**src/rtl/ee357_mcpu_fetch_if.sv**
```systemverilog
// Signal bundle between the multicycle control/datapath and the fetch block.
// The master drives control and datapath results; the slave returns registers, address and decode.
interface ee357_mcpu_fetch_if;
    logic        pcw;
    logic        pcwc;
    logic        iord;
    logic        mr;
    logic        irw;
    logic        tw;
    logic [1:0]  pcs;
    logic [31:0] alu_out;
    logic        alu_zero;
    logic [31:0] mem_rdata;

    logic [31:0] mem_addr;
    logic [5:0]  op;
    logic [5:0]  func;
    logic [4:0]  rs;
    logic [4:0]  rt;
    logic [4:0]  rd;
    logic [31:0] imm_sx;
    logic [31:0] pc;
    logic [31:0] ir;
    logic [31:0] mdr;
    logic [31:0] aluout_q;
    logic [31:0] target;
    logic [31:0] instr_cnt;

    modport master (
        output pcw, pcwc, iord, mr, irw, tw, pcs, alu_out, alu_zero, mem_rdata,
        input  mem_addr, op, func, rs, rt, rd, imm_sx, pc, ir, mdr, aluout_q, target, instr_cnt
    );

    modport slave (
        input  pcw, pcwc, iord, mr, irw, tw, pcs, alu_out, alu_zero, mem_rdata,
        output mem_addr, op, func, rs, rt, rd, imm_sx, pc, ir, mdr, aluout_q, target, instr_cnt
    );
endinterface

```
**src/rtl/ee357_mcpu_fetch.sv**
```systemverilog
// Multicycle CPU fetch/PC unit: PC, IR, MDR, ALUOut and branch Target registers,
// memory address mux, next-PC selection and instruction decode fields.
module ee357_mcpu_fetch #(
    parameter logic [31:0] RESET_PC = 32'h0000_0000,
    parameter logic [5:0]  OP_BNE   = 6'b000101
) (
    input logic             clk,
    input logic             rst,
    ee357_mcpu_fetch_if.slave bus
);

    logic [31:0] pc_q;
    logic [31:0] ir_q;
    logic [31:0] mdr_q;
    logic [31:0] aluout_q;
    logic [31:0] target_q;
    logic [31:0] instr_cnt_q;

    logic        is_bne;
    logic        br_taken;
    logic        pc_load;
    logic [31:0] next_pc;

    // BNE flips the sense of the zero test; pcs=11 is reserved and never loads the PC.
    always_comb begin
        is_bne   = (ir_q[31:26] == OP_BNE);
        br_taken = bus.pcwc & (bus.alu_zero ^ is_bne);
        pc_load  = (bus.pcw | br_taken) & (bus.pcs != 2'b11);
        next_pc  = pc_q;
        case (bus.pcs)
            2'b00:   next_pc = bus.alu_out;
            2'b01:   next_pc = target_q;
            2'b10:   next_pc = {pc_q[31:28], ir_q[25:0], 2'b00};
            default: next_pc = pc_q;
        endcase
    end

    always_ff @(posedge clk) begin
        if (rst) begin
            pc_q        <= RESET_PC;
            ir_q        <= '0;
            mdr_q       <= '0;
            aluout_q    <= '0;
            target_q    <= '0;
            instr_cnt_q <= '0;
        end else begin
            aluout_q <= bus.alu_out;
            if (bus.irw) begin
                ir_q        <= bus.mem_rdata;
                instr_cnt_q <= instr_cnt_q + 32'd1;
            end
            if (bus.mr && bus.iord) begin
                mdr_q <= bus.mem_rdata;
            end
            if (bus.tw) begin
                target_q <= bus.alu_out;
            end
            if (pc_load) begin
                pc_q <= next_pc;
            end
        end
    end

    assign bus.mem_addr  = bus.iord ? aluout_q : pc_q;
    assign bus.op        = ir_q[31:26];
    assign bus.func      = ir_q[5:0];
    assign bus.rs        = ir_q[25:21];
    assign bus.rt        = ir_q[20:16];
    assign bus.rd        = ir_q[15:11];
    assign bus.imm_sx    = {{16{ir_q[15]}}, ir_q[15:0]};
    assign bus.pc        = pc_q;
    assign bus.ir        = ir_q;
    assign bus.mdr       = mdr_q;
    assign bus.aluout_q  = aluout_q;
    assign bus.target    = target_q;
    assign bus.instr_cnt = instr_cnt_q;

endmodule

```
**src/flat_wrapper.sv**
```systemverilog
// flat-port wrapper written by rule: the top's interface ports become plain ports
module ee357_mcpu_fetch_flat 
#(
    parameter logic [31:0] RESET_PC = 32'h0000_0000,
    parameter logic [5:0]  OP_BNE   = 6'b000101
)
  (clk, rst, bus_pcw, bus_pcwc, bus_iord, bus_mr, bus_irw, bus_tw, bus_pcs, bus_alu_out, bus_alu_zero, bus_mem_rdata, bus_mem_addr, bus_op, bus_func, bus_rs, bus_rt, bus_rd, bus_imm_sx, bus_pc, bus_ir, bus_mdr, bus_aluout_q, bus_target, bus_instr_cnt);
  ee357_mcpu_fetch_if bus_i ();
  input logic clk;
  input logic rst;
  input wire logic [$bits(bus_i.pcw)-1:0] bus_pcw;
  input wire logic [$bits(bus_i.pcwc)-1:0] bus_pcwc;
  input wire logic [$bits(bus_i.iord)-1:0] bus_iord;
  input wire logic [$bits(bus_i.mr)-1:0] bus_mr;
  input wire logic [$bits(bus_i.irw)-1:0] bus_irw;
  input wire logic [$bits(bus_i.tw)-1:0] bus_tw;
  input wire logic [$bits(bus_i.pcs)-1:0] bus_pcs;
  input wire logic [$bits(bus_i.alu_out)-1:0] bus_alu_out;
  input wire logic [$bits(bus_i.alu_zero)-1:0] bus_alu_zero;
  input wire logic [$bits(bus_i.mem_rdata)-1:0] bus_mem_rdata;
  output wire logic [$bits(bus_i.mem_addr)-1:0] bus_mem_addr;
  output wire logic [$bits(bus_i.op)-1:0] bus_op;
  output wire logic [$bits(bus_i.func)-1:0] bus_func;
  output wire logic [$bits(bus_i.rs)-1:0] bus_rs;
  output wire logic [$bits(bus_i.rt)-1:0] bus_rt;
  output wire logic [$bits(bus_i.rd)-1:0] bus_rd;
  output wire logic [$bits(bus_i.imm_sx)-1:0] bus_imm_sx;
  output wire logic [$bits(bus_i.pc)-1:0] bus_pc;
  output wire logic [$bits(bus_i.ir)-1:0] bus_ir;
  output wire logic [$bits(bus_i.mdr)-1:0] bus_mdr;
  output wire logic [$bits(bus_i.aluout_q)-1:0] bus_aluout_q;
  output wire logic [$bits(bus_i.target)-1:0] bus_target;
  output wire logic [$bits(bus_i.instr_cnt)-1:0] bus_instr_cnt;
  assign bus_i.pcw = bus_pcw;
  assign bus_i.pcwc = bus_pcwc;
  assign bus_i.iord = bus_iord;
  assign bus_i.mr = bus_mr;
  assign bus_i.irw = bus_irw;
  assign bus_i.tw = bus_tw;
  assign bus_i.pcs = bus_pcs;
  assign bus_i.alu_out = bus_alu_out;
  assign bus_i.alu_zero = bus_alu_zero;
  assign bus_i.mem_rdata = bus_mem_rdata;
  assign bus_mem_addr = bus_i.mem_addr;
  assign bus_op = bus_i.op;
  assign bus_func = bus_i.func;
  assign bus_rs = bus_i.rs;
  assign bus_rt = bus_i.rt;
  assign bus_rd = bus_i.rd;
  assign bus_imm_sx = bus_i.imm_sx;
  assign bus_pc = bus_i.pc;
  assign bus_ir = bus_i.ir;
  assign bus_mdr = bus_i.mdr;
  assign bus_aluout_q = bus_i.aluout_q;
  assign bus_target = bus_i.target;
  assign bus_instr_cnt = bus_i.instr_cnt;
  ee357_mcpu_fetch #(.RESET_PC(RESET_PC), .OP_BNE(OP_BNE)) u_core (.clk(clk), .rst(rst), .bus(bus_i));
endmodule
```
**config.mk**
```make
export PLATFORM = ihp-sg13g2
export DESIGN_NAME = ee357_mcpu_fetch_flat
export DESIGN_NICKNAME = d
export VERILOG_FILES = /design/src/rtl/ee357_mcpu_fetch_if.sv /design/src/rtl/ee357_mcpu_fetch.sv /design/src/flat_wrapper.sv
export SDC_FILE = /design/constraint.sdc
export NUM_CORES = 1
export LEC_CHECK = 0
export BUFFER_PORTS_ARGS = -buffer_cell sg13g2_buf_2
export CORE_ASPECT_RATIO = 0.8
export CORE_MARGIN = 25
export CORE_UTILIZATION = 30
export CTS_CLUSTER_SIZE = 7
export DETAILED_ROUTE_END_ITERATION = 8
export SLEW_MARGIN = 15
export SYNTH_ARGS = -nofsm -noshare
export SYNTH_HDL_FRONTEND = slang
export SYNTH_SLANG_ARGS = --single-unit
```
**constraint.sdc**
```tcl
create_clock -name clk -period 1.6 [get_ports clk]
set_input_delay 0.4 -clock clk [delete_from_list [all_inputs] [get_ports clk]]
set_output_delay 0.4 -clock clk [all_outputs]
set_load 0.005 [all_outputs]
```
Word-level counts from Yosys, hierarchy flattened --
Cells that the tools add are included.
Operators by class: add/subtract/negate cells 1, multipliers 0, divide/modulo/power cells 0, magnitude comparators 0, equal/unequal tests 4, shift operators 0, multiplexer cells 2, bitwise logic cells 5, reductions and logical operators 6
Operators by type and width (number):
- one-hot mux 32 bit (3 select lines) | 1
- adder 32 x 1 -> 32 bit, second input constant | 1
- 2-to-1 mux 32 bit | 1
- equality test 6 x 3 -> 1 bit, second input constant | 1
- AND reduction 3 bit | 1
- nonzero test 3 bit | 1
- bitwise AND 1 bit | 2
- equality test 2 x 1 -> 1 bit, second input constant | 1
- equality test 2 bit, second input constant | 1
- logical NOT 2 bit | 1
- inequality test 2 bit, second input constant | 1
- AND reduction 2 bit | 1
- nonzero test 2 bit | 1
- logical AND 1 bit | 1
- NOT 1 bit | 1
- bitwise OR 1 bit | 1
- XOR 1 bit | 1
Word-level totals: flip-flop bits (word level) 192, bits in latches 0, RAM bits 0, ROM bits 0, input bits 75, word-level logic and storage cells 25, memories kept 0

Longest topological paths before layout --
word-level depth 6, mapped depth 9

Least setup slack after synthesis --
OpenSTA, ideal clock, no wires.
path kind input to register, start point input bus_irw, end point register u_core.instr_cnt_q[29], in the netlist u_core.bus.instr_cnt[29], arrival 1428 ps, required time 1478 ps, slack 50 ps, cell stages on the path 8, buffers on the path 3, path through buf_8 nand4_1 buf_4 nor4_2 nand4_1 buf_4 nor3_2 mux2_1
RTL lines:
- start, declared | line flat_wrapper.sv:15 | input wire logic [$bits(bus_i.irw)-1:0] bus_irw;
- end signal, assigned | line ee357_mcpu_fetch.sv:50 | instr_cnt_q <= instr_cnt_q + 32'd1;
- end, declared | line ee357_mcpu_fetch.sv:17 | logic [31:0] instr_cnt_q;

Final worst setup path --
start point register u_core.ir_q[15], in the netlist u_core.bus.ir[15], end point output bus_imm_sx[16]
RTL lines:
- start, declared | line ee357_mcpu_fetch.sv:13 | logic [31:0] ir_q;
- start signal, assigned | line ee357_mcpu_fetch.sv:49 | ir_q <= bus.mem_rdata;
- end, declared | line flat_wrapper.sv:27 | output wire logic [$bits(bus_i.imm_sx)-1:0] bus_imm_sx;
No word-level cell between the ends.

==> flow_summary.yaml <==
place:
  io_buffers: 357
  dpl.cell_count: 1509
  dpl.hpwl_mm: 41.40
  place_congestion: 0.6142
detailed_routing:
  drc_errors: 0
  vias_per_cell: 5.254
  ant_nets: 0
  drt_iter0_markers: 511
  firstDrtPassIters: 4
  wl_mm: 49.37
  num_vias: 8186
  wire_per_inst_um: 31.69
clock_network:
  clock_sinks: 192
  cts_root_buf: "buf_8"
  cts_setup_buffers: 0
  numCtsBuffers: 49
  cts_max_path_buffers: 3
  clkTransAtPathRegs_ns: 0.03
  clock_latency_ns: 0.37
  htree_levels: 5
  cts_tree: "built"
  ctsHoldBuffers: 0
  post_cts_resized: 0
min_path:
  min_to: "u_core.bus.aluout_q[29]"
  holdPathStages: 2
  holdCritStartpoint: "bus_alu_out[29]"
  hold_class: "input port to flop"
final_layout:
  multi_input_area_um2: 6359
  stdcell_count: 1558
  synthToLayoutAreaGrowth_pct: 37.39
  fill_cells: 3401
  finalNetCount: 1635
  num_antenna_cells: 0
  drive_gt1_frac: 0.2837
  final-seq-area_um2: 9406
critical_path:
  crit_family: "buffers and inverters"
  cp-start-kind: "flop"
  critPathSlowestCell: "dfrbpq_1"
  path_buf_inv: 3
  crit_path_cell_trace: "buf_1, buf_1, buf_2"
  crit_fanout: 8
  cpPeakStageDelay_ns: 0.23
  worstReg2RegEnd: "u_core.bus.pc[2]"
  crit_top_cell: "buf_1"
  required_ns: 1.20
  end_kind: "primary output"
  critPathKind: "flop to primary output"
  reg2reg_slack_ns: 0.19
  worst_r2r_path_depth: 8
  timing.rr.start: "u_core.bus.ir[28]"
  crit_arrival_ns: 1.08
die:
  pin_count: 358
  fp.dieW_um: 314.5
  taps: 0
  coreArea_um2: 54890
  initial_utilization: 0.3060
  die_h_um: 261.6
  dieArea_um2: 82290
  rows: 55
timing:
  worstMarginPinSlew_ns: 0.2561
  setup_viol: 0
  fin_crit_sh: 0.9231
  maxSlewViolCount: 0
  rsz0062_at_grt: "no"
  setup_tns_ns: 0
  fmax_ghz: 0.6771
  whs_ns: 0.1980
  finClkSkew_ns: 0.005631
  max-slew-margin-rel: 0.8979
  min_period_ns: 1.477
  drv_fanout: 1
  finalHoldViolCount: 0
global_routing:
  antenna_found_initial: 0
  grt_max_degree: 17
  grt.overflow.total: 0
  grtUsageTotal: 0.07599
  grt_pass1_vias: 8379
  grt_first_pass_wirelength_mm: 69.05
yosys:
  synth_area_um2: 16790
  ys_warn_count: 1
  synth_seq_cells: 192
  avgSynthCellArea_um2: 17.21
  yosysSeqAreaShare: 0.5601
  synthCells: 976
  yosysUniqueCellTypes: 32
power_and_ir_drop:
  power_leakage_nw: 2126
  powerDensity_nw_per_um2: 536.3
  peakVddDrop_uv: 11110
  power_mw: 12.37
status:
  violations: "max-fanout violations"
  status: "finished, violations left"
run:
  max_cap_viol_count: 0
[how the worst max path moves through the flow]
stage                                           to  depth (start not counted)  slack [ns]               from
after global routing                bus_imm_sx[30]                          3        0.02  u_core.bus.ir[15]
after floorplan           u_core.bus.instr_cnt[29]                          8        0.05            bus_irw
final                               bus_imm_sx[16]                          3        0.12  u_core.bus.ir[15]
after detailed placement  u_core.bus.instr_cnt[21]                          8        0.03            bus_irw
after global placement    u_core.bus.instr_cnt[21]                          8        0.06            bus_irw
after CTS                           bus_imm_sx[30]                          3         0.1  u_core.bus.ir[15]
[report_power, final]
part / switching (mW) / internal (mW)
registers: 0.132 / 6.75
clock network: 1.50 / 2.97
logic: 0.508 / 0.513
total: 2.14 / 10.2
[cell usage after synthesis]
cell type,n,area [um^2]
dfrbpq_1,192,9406
nand2_1,174,1263
a21oi_1,129,1170
buf_1,122,885.4
nor2b_1,70,635.0
nand2b_1,68,616.9
mux2_1,62,1125
nor2_1,35,254.0
a22oi_1,28,303.8
xor2_1,16,232.2
nand4_1,9,97.98
xnor2_1,9,130.6
nand3_1,8,72.58
and2_1,7,63.50
inv_1,7,38.10
o21ai_1,7,63.50
buf_2,5,45.36
and4_1,4,58.06
or3_1,3,38.10
or4_1,3,43.55
a221oi_1,2,29.03
and3_1,2,25.40
buf_4,2,29.03
nor4_1,2,21.77
nor4_2,2,43.55
or2_1,2,18.14
a21o_1,1,12.70
a21oi_2,1,14.52
buf_8,1,23.59
nor3_1,1,9.072
nor3_2,1,16.33
tiehi,1,7.258
[state kept, by name (all words and copies together) (netlist names)]
| signal | flops |
|---|---|
| u_core.bus.mdr | 32 |
| u_core.bus.pc | 32 |
| u_core.bus.target | 32 |
| u_core.bus.ir | 32 |
| u_core.bus.aluout_q | 32 |
| u_core.bus.instr_cnt | 32 |
[kinds of logic (layout without fill, tap and decap cells)]
group	after synthesis	in the layout	share of synthesized area
AOI/OAI and AO/OA	168	168	0.09491
buffers and inverters	137	528	0.06083
and+or+nand+nor	391	391	0.1951
DFF	192	192	0.5601
xor gates and xnor gates	25	25	0.02161
other	1	192	0.0004322
muxes	62	62	0.06699
[routing by layer]
layer   up-vias  GRT usage  wire length (um)  part of all wire
Metal1     4309          -                 -                 -
Metal2     3745     0.1887             26950              0.55
Metal3      132     0.1216             21670              0.44
Metal5        -          0                 0                 0
Metal4        0          0               738             0.015
[cell usage in the layout, fill, tap and decap left out, drive strengths merged, types with 16 or more instances in the layout]
cell and count:
buf 521, dfrbpq 192, tiehi 192, nand2 174
a21oi 130, nor2b 70, nand2b 68, mux2 62
nor2 35, a22oi 28, xor2 16
[stage by stage]
step           setup slack [ns]    util  cell area, um^2
3_3_place_gp            0.06407  0.3930            21570
2_1_floorplan           0.04973       -            18180
4_1_cts                 0.09630  0.4204            23070
3_5_place_dp            0.02834  0.3930            21570
6_report                 0.1230  0.4204            23070
5_1_grt                 0.02270  0.4204            23070
[layout make-up]
cell class	count	area share
Clock buffer	49	0.06519
Inverter	7	0.001651
Multi-Input combinational cell	646	0.2756
Sequential cell	192	0.4076
Tie cell	192	0.06039
Timing Repair Buffer	472	0.1895
No activity file was read; power rests on OpenSTA's default activity.
